===== src/rtl/mips32_pipe_fwd.sv =====
// Five-stage MIPS32 core with forwarding/interlock, load-use stall, branch flush in EX,
// external instruction/data memory ports and a retire trace taken from the WB stage.
`timescale 1ns/1ps
module mips32_pipe_fwd #(
    parameter int              PC_W     = 10,
    parameter logic [PC_W-1:0] RESET_PC = '0,
    parameter bit              FWD_EN   = 1'b1
) (
    input  logic            clk,
    input  logic            rst_n,
    output logic [PC_W-1:0] imem_addr,
    input  logic [31:0]     imem_rdata,
    output logic [PC_W-1:0] dmem_addr,
    output logic [31:0]     dmem_wdata,
    output logic            dmem_we,
    input  logic [31:0]     dmem_rdata,
    output logic            halted,
    output logic            retire_valid,
    output logic [4:0]      retire_rd,
    output logic [31:0]     retire_data
);
    localparam logic [5:0] OP_ADDI = 6'b001010, OP_SUBI = 6'b001011, OP_SLTI = 6'b001100;
    localparam logic [5:0] OP_LW = 6'b001000, OP_SW = 6'b001001;
    localparam logic [5:0] OP_BNEQZ = 6'b001101, OP_BEQZ = 6'b001110;

    function automatic logic reads_reg(input logic [4:0] dest, input logic [4:0] rs,
                                       input logic [4:0] rt, input logic use_rs,
                                       input logic use_rt);
        return (dest != 5'd0) && ((use_rs && dest == rs) || (use_rt && dest == rt));
    endfunction

    logic [PC_W-1:0] r_pc;
    logic            r_fetch_stop, r_halted;
    logic [31:0]     r_rf [32];

    logic            r_ifid_valid;
    logic [31:0]     r_ifid_ir;
    logic [PC_W-1:0] r_ifid_pc;

    logic            r_idex_valid, r_idex_lw, r_idex_sw, r_idex_br, r_idex_beqz, r_idex_hlt;
    logic            r_idex_useimm;
    logic [2:0]      r_idex_fn;
    logic [4:0]      r_idex_rs, r_idex_rt, r_idex_dest;
    logic [31:0]     r_idex_a, r_idex_b, r_idex_imm;
    logic [PC_W-1:0] r_idex_pc1;

    logic            r_exmem_valid, r_exmem_lw, r_exmem_sw, r_exmem_hlt;
    logic [4:0]      r_exmem_dest;
    logic [31:0]     r_exmem_res, r_exmem_sdata;

    logic            r_memwb_valid, r_memwb_hlt;
    logic [4:0]      r_memwb_dest;
    logic [31:0]     r_memwb_data;

    // ID decode
    logic [5:0]  w_op;
    logic [4:0]  w_rs, w_rt, w_rd, w_dest;
    logic [31:0] w_imm, w_rs_val, w_rt_val;
    logic        w_is_rr, w_is_imm, w_is_lw, w_is_sw, w_is_br, w_is_hlt, w_use_rs, w_use_rt;
    logic [2:0]  w_fn;
    logic        w_wb_we, w_hz_ex, w_hz_mem, w_hz_wb, w_stall, w_id_hlt, w_fetch_stop;

    assign w_op     = r_ifid_ir[31:26];
    assign w_rs     = r_ifid_ir[25:21];
    assign w_rt     = r_ifid_ir[20:16];
    assign w_rd     = r_ifid_ir[15:11];
    assign w_imm    = {{16{r_ifid_ir[15]}}, r_ifid_ir[15:0]};
    assign w_is_rr  = (w_op[5:3] == 3'b000) && (w_op[2:0] <= 3'd5);
    assign w_is_imm = (w_op == OP_ADDI) || (w_op == OP_SUBI) || (w_op == OP_SLTI);
    assign w_is_lw  = (w_op == OP_LW);
    assign w_is_sw  = (w_op == OP_SW);
    assign w_is_br  = (w_op == OP_BNEQZ) || (w_op == OP_BEQZ);
    assign w_is_hlt = !(w_is_rr || w_is_imm || w_is_lw || w_is_sw || w_is_br);
    assign w_use_rs = !w_is_hlt;
    assign w_use_rt = w_is_rr || w_is_sw;
    assign w_dest   = w_is_rr ? w_rd : ((w_is_imm || w_is_lw) ? w_rt : 5'd0);
    assign w_fn     = w_is_rr ? w_op[2:0] : (w_op == OP_SUBI) ? 3'd1 : (w_op == OP_SLTI) ? 3'd4 : 3'd0;

    // Write-first register file: the WB write is bypassed into the ID read.
    assign w_wb_we  = r_memwb_valid && (r_memwb_dest != 5'd0);
    assign w_rs_val = (w_wb_we && r_memwb_dest == w_rs) ? r_memwb_data : r_rf[w_rs];
    assign w_rt_val = (w_wb_we && r_memwb_dest == w_rt) ? r_memwb_data : r_rf[w_rt];

    assign w_hz_ex  = r_idex_valid  && reads_reg(r_idex_dest,  w_rs, w_rt, w_use_rs, w_use_rt);
    assign w_hz_mem = r_exmem_valid && reads_reg(r_exmem_dest, w_rs, w_rt, w_use_rs, w_use_rt);
    assign w_hz_wb  = r_memwb_valid && reads_reg(r_memwb_dest, w_rs, w_rt, w_use_rs, w_use_rt);
    assign w_stall  = r_ifid_valid && (FWD_EN ? (w_hz_ex && r_idex_lw)
                                              : (w_hz_ex || w_hz_mem || w_hz_wb));

    // EX with forwarding; a LW in EX/MEM has no result yet and is never a source.
    logic [31:0]     w_a, w_b, w_opb, w_res;
    logic            w_taken;
    logic [PC_W-1:0] w_target;

    always_comb begin
        w_a = r_idex_a;
        w_b = r_idex_b;
        if (FWD_EN && r_exmem_valid && !r_exmem_lw && r_exmem_dest != 5'd0 && r_exmem_dest == r_idex_rs)
            w_a = r_exmem_res;
        else if (FWD_EN && w_wb_we && r_memwb_dest == r_idex_rs)
            w_a = r_memwb_data;
        if (FWD_EN && r_exmem_valid && !r_exmem_lw && r_exmem_dest != 5'd0 && r_exmem_dest == r_idex_rt)
            w_b = r_exmem_res;
        else if (FWD_EN && w_wb_we && r_memwb_dest == r_idex_rt)
            w_b = r_memwb_data;
    end

    assign w_opb = r_idex_useimm ? r_idex_imm : w_b;

    always_comb begin
        w_res = w_a + w_opb;
        case (r_idex_fn)
            3'd1:    w_res = w_a - w_opb;
            3'd2:    w_res = w_a & w_opb;
            3'd3:    w_res = w_a | w_opb;
            3'd4:    w_res = {31'd0, $signed(w_a) < $signed(w_opb)};
            3'd5:    w_res = w_a * w_opb;
            default: w_res = w_a + w_opb;
        endcase
    end

    assign w_taken      = r_idex_valid && r_idex_br && (r_idex_beqz ? (w_a == 32'd0) : (w_a != 32'd0));
    assign w_target     = r_idex_pc1 + r_idex_imm[PC_W-1:0];
    assign w_id_hlt     = r_ifid_valid && w_is_hlt;
    assign w_fetch_stop = r_fetch_stop || (w_id_hlt && !w_taken);

    always_ff @(posedge clk or negedge rst_n) begin
        if (!rst_n) begin
            r_pc <= RESET_PC;  r_fetch_stop <= 1'b0;  r_halted <= 1'b0;
            r_ifid_valid <= 1'b0;  r_ifid_ir <= '0;  r_ifid_pc <= '0;
            r_idex_valid <= 1'b0;  r_idex_lw <= 1'b0;  r_idex_sw <= 1'b0;  r_idex_br <= 1'b0;
            r_idex_beqz <= 1'b0;  r_idex_hlt <= 1'b0;  r_idex_useimm <= 1'b0;  r_idex_fn <= '0;
            r_idex_rs <= '0;  r_idex_rt <= '0;  r_idex_dest <= '0;
            r_idex_a <= '0;  r_idex_b <= '0;  r_idex_imm <= '0;  r_idex_pc1 <= '0;
            r_exmem_valid <= 1'b0;  r_exmem_lw <= 1'b0;  r_exmem_sw <= 1'b0;  r_exmem_hlt <= 1'b0;
            r_exmem_dest <= '0;  r_exmem_res <= '0;  r_exmem_sdata <= '0;
            r_memwb_valid <= 1'b0;  r_memwb_hlt <= 1'b0;  r_memwb_dest <= '0;  r_memwb_data <= '0;
        end else if (!r_halted) begin
            r_halted <= r_memwb_valid && r_memwb_hlt;
            if (w_id_hlt && !w_taken) r_fetch_stop <= 1'b1;

            if (w_taken)                       r_pc <= w_target;
            else if (!w_stall && !w_fetch_stop) r_pc <= r_pc + PC_W'(1);

            if (w_taken || (!w_stall && w_fetch_stop)) begin
                r_ifid_valid <= 1'b0;
            end else if (!w_stall) begin
                r_ifid_valid <= 1'b1;
                r_ifid_ir    <= imem_rdata;
                r_ifid_pc    <= r_pc;
            end

            r_idex_valid  <= r_ifid_valid && !w_taken && !w_stall;
            r_idex_lw     <= w_is_lw;
            r_idex_sw     <= w_is_sw;
            r_idex_br     <= w_is_br;
            r_idex_beqz   <= (w_op == OP_BEQZ);
            r_idex_hlt    <= w_is_hlt;
            r_idex_useimm <= !w_is_rr;
            r_idex_fn     <= w_fn;
            r_idex_rs     <= w_rs;
            r_idex_rt     <= w_rt;
            r_idex_dest   <= w_dest;
            r_idex_a      <= w_rs_val;
            r_idex_b      <= w_rt_val;
            r_idex_imm    <= w_imm;
            r_idex_pc1    <= r_ifid_pc + PC_W'(1);

            r_exmem_valid <= r_idex_valid;
            r_exmem_lw    <= r_idex_lw;
            r_exmem_sw    <= r_idex_sw;
            r_exmem_hlt   <= r_idex_hlt;
            r_exmem_dest  <= r_idex_dest;
            r_exmem_res   <= w_res;
            r_exmem_sdata <= w_b;

            r_memwb_valid <= r_exmem_valid;
            r_memwb_hlt   <= r_exmem_hlt;
            r_memwb_dest  <= r_exmem_dest;
            r_memwb_data  <= (r_exmem_dest == 5'd0) ? 32'd0 : (r_exmem_lw ? dmem_rdata : r_exmem_res);
        end
    end

    always_ff @(posedge clk or negedge rst_n) begin
        if (!rst_n) begin
            for (int i = 0; i < 32; i++) r_rf[i] <= '0;
        end else if (w_wb_we && !r_halted) begin
            r_rf[r_memwb_dest] <= r_memwb_data;
        end
    end

    assign imem_addr    = r_pc;
    assign dmem_addr    = r_exmem_res[PC_W-1:0];
    assign dmem_wdata   = r_exmem_sdata;
    assign dmem_we      = r_exmem_valid && r_exmem_sw && !r_halted;
    assign halted       = r_halted;
    assign retire_valid = r_memwb_valid && !r_halted;
    assign retire_rd    = retire_valid ? r_memwb_dest : 5'd0;
    assign retire_data  = retire_valid ? r_memwb_data : 32'd0;
endmodule


===== config.mk =====
export PLATFORM = ihp-sg13g2
export DESIGN_NAME = mips32_pipe_fwd
export DESIGN_NICKNAME = d
export VERILOG_FILES = /design/src/rtl/mips32_pipe_fwd.sv
export SDC_FILE = /design/constraint.sdc
export NUM_CORES = 2
export LEC_CHECK = 0
export ABC_AREA = 1
export BUFFER_PORTS_ARGS = -buffer_cell sg13g2_buf_2
export CAP_MARGIN = 5
export CORE_MARGIN = 22
export CORE_UTILIZATION = 40
export DETAILED_ROUTE_END_ITERATION = 16
export HOLD_SLACK_MARGIN = 0.08
export PLACE_DENSITY = 0.61
export SLEW_MARGIN = 5
export SYNTH_ARGS = -nofsm -noshare
export SYNTH_HDL_FRONTEND = slang
export SYNTH_SLANG_ARGS = --single-unit

===== constraint.sdc =====
create_clock -name clk -period 7.2 [get_ports clk]
set_clock_uncertainty 0.15 [all_clocks]
set_input_delay 0.72 -clock clk [delete_from_list [all_inputs] [get_ports clk]]
set_output_delay 0.72 -clock clk [all_outputs]
set_load 0.005 [all_outputs]

===== ihp-sg13g2_excerpts/config.mk =====
# From ihp-sg13g2/config.mk (excerpt)
# The design's config.mk overrides what is set with ?=.
export DONT_USE_CELLS += \
sg13g2_lgcp_1 \
sg13g2_sighold \
sg13g2_slgcp_1 \
sg13g2_dfrbp_2
export CORE_MARGIN ?= 17.5
export PLACE_DENSITY ?= 0.65
export MIN_ROUTING_LAYER    ?= Metal2
export MAX_ROUTING_LAYER    ?= Metal5

===== ihp-sg13g2_excerpts/tech.lef =====
# From ihp-sg13g2/lef/sg13g2_tech.lef (excerpt)
LAYER Metal2
  TYPE ROUTING ;
  DIRECTION VERTICAL ;
  PITCH 0.48 ;
  WIDTH 0.20 ;
END Metal2
LAYER Metal3
  TYPE ROUTING ;
  DIRECTION HORIZONTAL ;
  PITCH 0.42 ;
  WIDTH 0.20 ;
END Metal3
LAYER Metal4
  TYPE ROUTING ;
  DIRECTION VERTICAL ;
  PITCH 0.48 ;
  WIDTH 0.20 ;
END Metal4
LAYER Metal5
  TYPE ROUTING ;
  DIRECTION HORIZONTAL ;
  PITCH 0.42 ;
  WIDTH 0.20 ;
END Metal5
# From ihp-sg13g2/lef/sg13g2_stdcell.lef (excerpt)
SITE CoreSite
  CLASS CORE ;
  SIZE 0.48 BY 3.78 ;
END CoreSite

===== ihp-sg13g2_excerpts/setRC.tcl =====
# From ihp-sg13g2/setRC.tcl (excerpt)
# Resistance in kohm and capacitance in pF, per um of wire. Final timing uses extracted values instead.
set_layer_rc -layer Metal2 -resistance 2.53519E-03 -capacitance 1.69121E-04
set_layer_rc -layer Metal3 -resistance 1.54329E-03 -capacitance 1.82832E-04
set_layer_rc -layer Metal4 -resistance 6.31424E-04 -capacitance 1.66454E-04
set_layer_rc -layer Metal5 -resistance 6.84051E-04 -capacitance 8.57431E-05
set_wire_rc -signal -resistance 2.07259E-03 -capacitance 1.73072E-04
set_wire_rc -clock -resistance 2.48603E-03 -capacitance 1.44812E-04

===== ihp-sg13g2_excerpts/cells.lib =====
/* Parts of the Liberty data used for synthesis and timing (excerpt, values as in the source).
   Cells: for some kinds of gate, the type with the most total area after synthesis. Some cells of
   the worst setup path after layout are included. Delay tables are given for some arcs of that
   path, cut to the rows and columns near its slews and loads. Where several tables fit an arc's
   edges, the slowest sets its delay; tables that set no delay on this path are left out. Further
   tables are examples, with their first few index points only. Everything else is left out. */
/* ihp-sg13g2/lib/sg13g2_stdcell_typ_1p20V_25C.lib */
library (sg13g2_stdcell_typ_1p20V_25C) {
  delay_model : table_lookup;
  capacitive_load_unit (1,pf);
  leakage_power_unit : "1pW";
  time_unit : "1ns";
  voltage_unit : "1V";
  input_threshold_pct_fall : 50;
  input_threshold_pct_rise : 50;
  nom_temperature : 25;
  nom_voltage : 1.2;
  output_threshold_pct_fall : 50;
  output_threshold_pct_rise : 50;
  slew_lower_threshold_pct_fall : 20;
  slew_lower_threshold_pct_rise : 20;
  slew_upper_threshold_pct_fall : 80;
  slew_upper_threshold_pct_rise : 80;
  operating_conditions (sg13g2_stdcell_typ_1p20V_25C) {
    process : 1;
    temperature : 25;
    voltage : 1.2;
  }
  power_lut_template (POWER_7x7ds1) {
    variable_1 : input_transition_time;
    variable_2 : total_output_net_capacitance;
  }
  lu_table_template (TIMING_DELAY_7x7ds1) {
    variable_1 : input_net_transition;
    variable_2 : total_output_net_capacitance;
  }
  power_lut_template (passive_POWER_7x1ds1) {
    variable_1 : input_transition_time;
  }
  cell (sg13g2_a21oi_2) {
    area : 14.5152;
    pin (Y) {
      direction : "output";
      function : "!((A1*A2)+B1)";
      timing () {
        related_pin : "A1";
        timing_sense : negative_unate;
        timing_type : combinational;
        cell_fall (TIMING_DELAY_7x7ds1) {
          index_1 ("0.0186, 0.0966, 0.174");
          index_2 ("0.001, 0.0468, 0.078");
          values ( \
            "0.0360945, 0.133629, 0.197825", \
            "0.0637239, 0.17566, 0.240317", \
            "0.0806653, 0.212489, 0.280869" \
          );
        }
      }
    }
    pin (A1) {
      direction : "input";
      capacitance : 0.00581304;
    }
    pin (A2) {
      direction : "input";
      capacitance : 0.00608028;
    }
    pin (B1) {
      direction : "input";
      capacitance : 0.00564011;
    }
  }
  cell (sg13g2_buf_1) {
    area : 7.2576;
    pin (X) {
      direction : "output";
      function : "A";
      timing () {
        related_pin : "A";
        timing_sense : positive_unate;
        timing_type : combinational;
        cell_fall (TIMING_DELAY_7x7ds1) {
          index_1 ("0.0186, 0.0966, 0.174, 0.3294");
          index_2 ("0.001, 0.0234, 0.039, 0.0648");
          values ( \
            "0.0526983, 0.107891, 0.142774, 0.200168", \
            "0.0854813, 0.142136, 0.177085, 0.234525", \
            "0.105421, 0.163464, 0.198522, 0.256115", \
            "0.132725, 0.194589, 0.229552, 0.287209" \
          );
        }
      }
    }
    pin (A) {
      direction : "input";
      capacitance : 0.00226339;
    }
  }
  cell (sg13g2_dfrbpq_1) {
    area : 48.9888;
    cell_leakage_power : 510.516;
    pin (Q) {
      direction : "output";
      function : "IQ";
      timing () {
        related_pin : "CLK";
        timing_sense : non_unate;
        timing_type : rising_edge;
        cell_rise (TIMING_DELAY_7x7ds1) {
          index_1 ("0.0186, 0.0966");
          index_2 ("0.001, 0.0234");
          values ( \
            "0.156312, 0.221556", \
            "0.193883, 0.259702" \
          );
        }
      }
    }
    pin (CLK) {
      direction : "input";
      capacitance : 0.00276968;
      internal_power () {
        rise_power (passive_POWER_7x1ds1) {
          index_1 ("0.0186, 0.0966, 0.174");
          values ( \
            "0.0110468, 0.0106605, 0.0106869" \
          );
        }
      }
    }
    pin (D) {
      direction : "input";
      capacitance : 0.00141962;
    }
    pin (RESET_B) {
      direction : "input";
      capacitance : 0.00508666;
    }
    ff (IQ,IQN) {
      clear : "RESET_B'";
      clocked_on : "CLK";
      next_state : "D";
    }
  }
  cell (sg13g2_nand2_1) {
    area : 7.2576;
    cell_leakage_power : 81.2456;
    pin (Y) {
      direction : "output";
      function : "!(A*B)";
    }
    pin (A) {
      direction : "input";
      capacitance : 0.00288593;
    }
    pin (B) {
      direction : "input";
      capacitance : 0.00297812;
    }
  }
  cell (sg13g2_nor2b_1) {
    area : 9.072;
    pin (Y) {
      direction : "output";
      function : "!(A+!B_N)";
      timing () {
        related_pin : "A";
        timing_sense : negative_unate;
        timing_type : combinational;
        cell_rise (TIMING_DELAY_7x7ds1) {
          index_1 ("0.0186, 0.0966");
          index_2 ("0.0234, 0.039, 0.0648");
          values ( \
            "0.168088, 0.258256, 0.406608", \
            "0.20336, 0.293643, 0.442558" \
          );
        }
      }
    }
    pin (A) {
      direction : "input";
      capacitance : 0.00292348;
    }
    pin (B_N) {
      direction : "input";
      capacitance : 0.00226593;
    }
  }
  cell (sg13g2_o21ai_1) {
    area : 9.072;
    cell_leakage_power : 126.64;
    pin (Y) {
      direction : "output";
      function : "!((A1+A2)*B1)";
      internal_power () {
        related_pin : "B1";
        rise_power (POWER_7x7ds1) {
          index_1 ("0.0186, 0.0966, 0.174");
          index_2 ("0.001, 0.0234");
          values ( \
            "0.00172614, 0.00224959", \
            "0.00156982, 0.00200902", \
            "0.00172095, 0.00186158" \
          );
        }
      }
    }
    pin (A1) {
      direction : "input";
      capacitance : 0.00337155;
    }
    pin (A2) {
      direction : "input";
      capacitance : 0.0033406;
    }
    pin (B1) {
      direction : "input";
      capacitance : 0.00320963;
    }
  }
  cell (sg13g2_xnor2_1) {
    area : 14.5152;
    pin (Y) {
      direction : "output";
      function : "!(A^B)";
      timing () {
        related_pin : "A";
        timing_sense : positive_unate;
        timing_type : combinational;
        when : "B";
        cell_rise (TIMING_DELAY_7x7ds1) {
          index_1 ("0.174, 0.3294, 0.6408");
          index_2 ("0.001, 0.0234, 0.039");
          values ( \
            "0.125105, 0.195179, 0.238819", \
            "0.155739, 0.228027, 0.271689", \
            "0.198068, 0.277419, 0.320882" \
          );
        }
      }
    }
    pin (A) {
      direction : "input";
      capacitance : 0.00562179;
    }
    pin (B) {
      direction : "input";
      capacitance : 0.00508831;
    }
  }
}

Cells and area after synthesis, for the excerpt's cell types

Cells by type:

| library cell                  | number | area (µm²) |
|---|---|---|
| dfrbpq_1                      | 1274   | 62411.7 |
| o21ai_1                       | 2105   | 19096.6 |
| nand2_1                       | 2318   | 16823.1 |
| buf_1                         | 992    | 7199.5 |
| xnor2_1                       | 366    | 5312.6 |
| nor2b_1                       | 135    | 1224.7 |
| a21oi_2                       | 22     | 319.3 |
| types not in the excerpt (32) | 5802   | 53993.5 |
| total                         | 13014  | 166381.1 |

Slew, load and delay along the final worst setup path

Loads are pin plus wire capacitance. Wire resistance can move a delay away from a plain table lookup.

Kind: register -> register
Clock arrival at the launching flip-flop: 0.4519 ns

Arcs:

| library cell    | timing arc | edge in and out | wire delay to the input (ns) | slew at the input (ns) | fanout | output load (pF) | cell delay (ns) |
|---|---|---|---|---|---|---|---|
| dfrbpq_1        | CLK to Q   | rise to rise    | 0.0000                       | 0.0242                 | 3      | 0.0116           | 0.1899 |
| buf_1           | A to X     | rise to rise    | 0.0000                       | 0.0562                 | 7      | 0.0479           | 0.1994 |
| xnor2_1         | A to Y     | rise to rise    | 0.0010                       | 0.1998                 | 1      | 0.0045           | 0.1412 |
| nand3_1         | B to Y     | rise to fall    | 0.0000                       | 0.0840                 | 1      | 0.0040           | 0.0938 |
| nor2b_1         | A to Y     | fall to rise    | 0.0000                       | 0.0658                 | 2      | 0.0375           | 0.2701 |
| nand2_2         | A to Y     | rise to fall    | 0.0015                       | 0.3182                 | 5      | 0.0427           | 0.2411 |
| buf_1           | A to X     | fall to fall    | 0.0008                       | 0.2053                 | 8      | 0.0379           | 0.2018 |
| nand2_1         | A to Y     | fall to rise    | 0.0008                       | 0.1240                 | 1      | 0.0052           | 0.0651 |
| nand3_1         | A to Y     | rise to fall    | 0.0000                       | 0.0500                 | 1      | 0.0054           | 0.0815 |
| nand2_1         | A to Y     | fall to rise    | 0.0000                       | 0.0837                 | 7      | 0.0450           | 0.1826 |
| inv_1           | A to Y     | rise to fall    | 0.0015                       | 0.1914                 | 5      | 0.0218           | 0.1500 |
| buf_1           | A to X     | fall to fall    | 0.0001                       | 0.1198                 | 8      | 0.0592           | 0.2269 |
| [26 not listed] | --         | --              | --                           | --                     | --     | --               | -- |
| nand2_2         | A to Y     | fall to rise    | 0.0002                       | 0.1288                 | 1      | 0.0066           | 0.0551 |
| nand2_2         | A to Y     | rise to fall    | 0.0001                       | 0.0433                 | 2      | 0.0095           | 0.0542 |
| o21ai_1         | A2 to Y    | fall to rise    | 0.0001                       | 0.0430                 | 2      | 0.0188           | 0.1942 |
| nand2_2         | A to Y     | rise to fall    | 0.0005                       | 0.2172                 | 2      | 0.0116           | 0.1010 |
| o21ai_1         | A2 to Y    | fall to rise    | 0.0002                       | 0.0749                 | 2      | 0.0117           | 0.1571 |
| nand2_2         | A to Y     | rise to fall    | 0.0002                       | 0.1504                 | 2      | 0.0104           | 0.0852 |
| nand3_1         | A to Y     | fall to rise    | 0.0002                       | 0.0624                 | 1      | 0.0064           | 0.0569 |
| nand2_2         | A to Y     | rise to fall    | 0.0000                       | 0.0494                 | 2      | 0.0069           | 0.0500 |
| nor2_1          | B to Y     | fall to rise    | 0.0000                       | 0.0374                 | 1      | 0.0042           | 0.0606 |
| nor2_1          | B to Y     | rise to fall    | 0.0000                       | 0.0574                 | 1      | 0.0064           | 0.0478 |
| nand2_2         | A to Y     | fall to rise    | 0.0000                       | 0.0521                 | 1      | 0.0100           | 0.0434 |
| a21oi_2         | A1 to Y    | rise to fall    | 0.0001                       | 0.0387                 | 1      | 0.0024           | 0.0463 |

Data arrival time: 6.7229 ns
Data required time: 7.3703 ns
Setup slack: 0.6473 ns

==> impl_metrics.json <==
{
  "result_of_the_run": "finished, violations left",
  "failed_checks": "max-fanout violations",
  "post_drt_wl_per_cell_um": 37.63,
  "clock-sinks": 1274,
  "synth_area_per_cell_um2": 12.79,
  "measured_slew_at_the_worst_slew_check_pin_ns": 0.9089,
  "placement.io_buffers": 157,
  "placed_area_um2": 169300,
  "synth_nets": 13080,
  "max_clock_freq_mhz": 152.6,
  "initial_utilization_pct": 40.17,
  "totalWireLength_mm": 518.8,
  "ys_seq_elements": 1274,
  "ff2ff_path_depth": 49,
  "die_x_um": 689.0,
  "floorplan.die_area_um2": 474700,
  "timing.setup.tns_ns": 0,
  "globalplace.congestion": 0.5675,
  "hold_path_end": "r_rf[271]",
  "overflow": 0,
  "grt_pass1_wl_mm": 728.5,
  "synth_comb_area_leader": "simple AND/OR/NAND/NOR gates",
  "final_design_area_no_fill_um2": 178800,
  "drt_first_iter_violations": 8253,
  "first_global_vias": 89582,
  "regToRegSetupSlack_ns": 0.65,
  "cts.reportedPaths.clkPinSlew_ns": 0.03,
  "setup.worst_path.end_class": "flip-flop",
  "r2r-start": "r_memwb_dest[4]",
  "grt_start_max_net_pins": 17,
  "synth-simple-area-share_pct": 23.09,
  "critical_path.top_delay_family": "simple AND/OR/NAND/NOR gates",
  "crit_path_max_fanout": 8,
  "antenna_found_initial": 2,
  "drive_gt1_share_pct": 4.055,
  "worst_r2r_endpoint": "r_exmem_res[28]",
  "synthToLayoutAreaGrowth_pct": 7.463,
  "min_path_type": "reg2reg",
  "arrival_ns": 6.72,
  "worst_slew_margin_rel_pct": 63.75,
  "routed-via-count": 96826,
  "min-delay-start": "r_rf[271]",
  "final_core_utilization_pct": 43.16,
  "hold_depth": 2,
  "ctsHoldBuffers": 0,
  "gr-usage-all-layers_pct": 13.52,
  "yosys.area_share.xor_xnor_pct": 7.703,
  "placement_rows": 170,
  "timing.final.max_slew_violations": 0,
  "post_synth_num_cell_types": 39,
  "antenna_left": 0,
  "via_density_per_instance": 7.022,
  "synth.yosys.seq_area_share_pct": 37.51,
  "synth_cells": 13014,
  "fillers": 26119,
  "route.detailed.drc": 0,
  "crit_required_ns": 7.37,
  "timing_hold_violations_final": 0,
  "fp.coreArea_um2": 414200,
  "dieHeight_um": 689.0,
  "grt_setup_unrepaired": "no",
  "synth_ff_type": "dfrbpq_1",
  "setup_viol": 0,
  "cpPeakStageDelay_ns": 0.27,
  "yosys_warnings": 1,
  "period_needed_ns": 6.553,
  "deepest_clock_path_buffer_count": 4,
  "drv_fanout": 1,
  "cell_with_the_biggest_individual_delay_on_the_critical_path": "nor2b_1",
  "clock_tree.root_cell": "buf_16",
  "finalNetCount": 13852,
  "cts_tree": "done",
  "final_min_period_over_clock_period_pct": 91.01,
  "cts_made_buffers": 209,
  "detailedRoute.firstPassIterationCount": 6,
  "synth.area.mux_share_pct": 0.2944,
  "dp_hpwl_mm": 418.3,
  "clkLatencyLatePin_ns": 0.45,
  "well_tap_count": 0,
  "timing_worst_setup_path_type": "reg2reg",
  "synth.cell_area_um2": 166400,
  "clock_tree.htree_level_count": 5,
  "startpoint_class": "flip-flop",
  "path_buf_inv": 5,
  "synth-compound-area-share_pct": 21.71,
  "maxCapViolCount": 0,
  "io-pin-count": 158
}
[metal layers]
layer / global-route usage (%) / up-vias / routed length (µm)
Metal1: - / 45422 / -
Metal2: 31.39 / 46190 / 234300
Metal3: 22.20 / 4982 / 232900
Metal4: 1.342 / 232 / 48510
Metal5: 0.08046 / - / 3078
[cells in the final DEF (no fill, tap or decap), drive strengths merged, types with 162 or more instances in the layout]
cell and instances:
nand2b 210, o21ai 2105, a21oi 1182, dfrbpq 1274, buf 1967, nand2 2411
a21o 162, nand3 670, xnor2 366, xor2 517, nor2 869, a22oi 176
inv 1072
[synthesized netlist by cell type, types with 92 or more instances]
library cell | instances | area share [%]
nor2b_1 | 135 | 0.74
inv_1 | 1044 | 3.4
o21ai_1 | 2105 | 11
a22oi_1 | 176 | 1.1
dfrbpq_1 | 1274 | 38
buf_1 | 992 | 4.3
nand2_1 | 2318 | 10
xnor2_1 | 366 | 3.2
a21oi_1 | 1160 | 6.3
nand2b_1 | 206 | 1.1
buf_2 | 92 | 0.50
nor2_1 | 848 | 3.7
and2_1 | 124 | 0.68
nand3_1 | 670 | 3.7
nand2_2 | 93 | 0.61
nor3_1 | 147 | 0.80
xor2_1 | 517 | 4.5
a21o_1 | 162 | 1.2
a221oi_1 | 153 | 1.3
[worst max-delay path by stage]
stage	start	to	cells after the start
2_1_floorplan	r_memwb_dest[2]	r_exmem_res[28]	52
3_3_place_gp	r_memwb_dest[2]	r_exmem_res[28]	54
3_5_place_dp	r_memwb_dest[2]	r_exmem_res[28]	53
4_1_cts	r_memwb_dest[3]	r_exmem_res[28]	52
5_1_grt	r_memwb_dest[3]	r_exmem_res[28]	54
6_report	r_memwb_dest[4]	r_exmem_res[28]	49
[flip-flops by register name (all words and copies together), names as in the netlist, 10 cells and up]
signal	count
dmem_wdata	32
r_idex_b	32
r_ifid_pc	10
r_ifid_ir	32
r_memwb_data	32
r_idex_a	32
r_rf	992
r_exmem_res	32
r_idex_pc1	10
r_idex_imm	16
imem_addr	10
[layout make-up]
type | count | area [µm²] | share of cell area, %
Clock inverter | 2 | 18.14 | 0.01015
Multi-Input combinational cell | 9473 | 87870 | 49.14
Clock buffer | 209 | 9480 | 5.302
Timing Repair Buffer | 1758 | 13070 | 7.310
Antenna cell | 2 | 10.89 | 0.006088
Inverter | 1070 | 5946 | 3.325
Sequential cell | 1274 | 62410 | 34.90
[per-stage QoR]
stage,cells,worst slack (ns),hold slack (ns)
2_1_floorplan,13014,2.345,0.1104
3_3_place_gp,13575,0.6703,0.1249
3_5_place_dp,13575,0.6245,0.1292
4_1_cts,13786,0.5528,0.1357
5_1_grt,13786,0.01030,0.1405
6_report,13788,0.6473,0.1338
[tightest hold or removal path: cells and delay by family, from the launching register on]
| kind | cells | cell delay (ns) |
|---|---|---|
| simple gates | 1 | 0.04 |
| flops | 1 | 0.17 |
| compound gates | 1 | 0.04 |
[logic make-up (layout without fill, tap and decap cells)]
group | Yosys count | count (layout)
other cells | 0 | 2
mux | 27 | 27
compound gates | 3778 | 3778
xor+xnor | 883 | 883
flops | 1274 | 1274
simple gates | 4785 | 4785
buf+inv | 2267 | 3039
[repair_timing]
action | in CTS | in global routing
resized for setup | 0 | 5
endpoints found under the setup margin | 0 | 6
setup buffers | 0 | 0
Power is left out: the tool's default activity adds up to more than one toggle a clock period on the data nets, which glitch-free logic cannot reach.
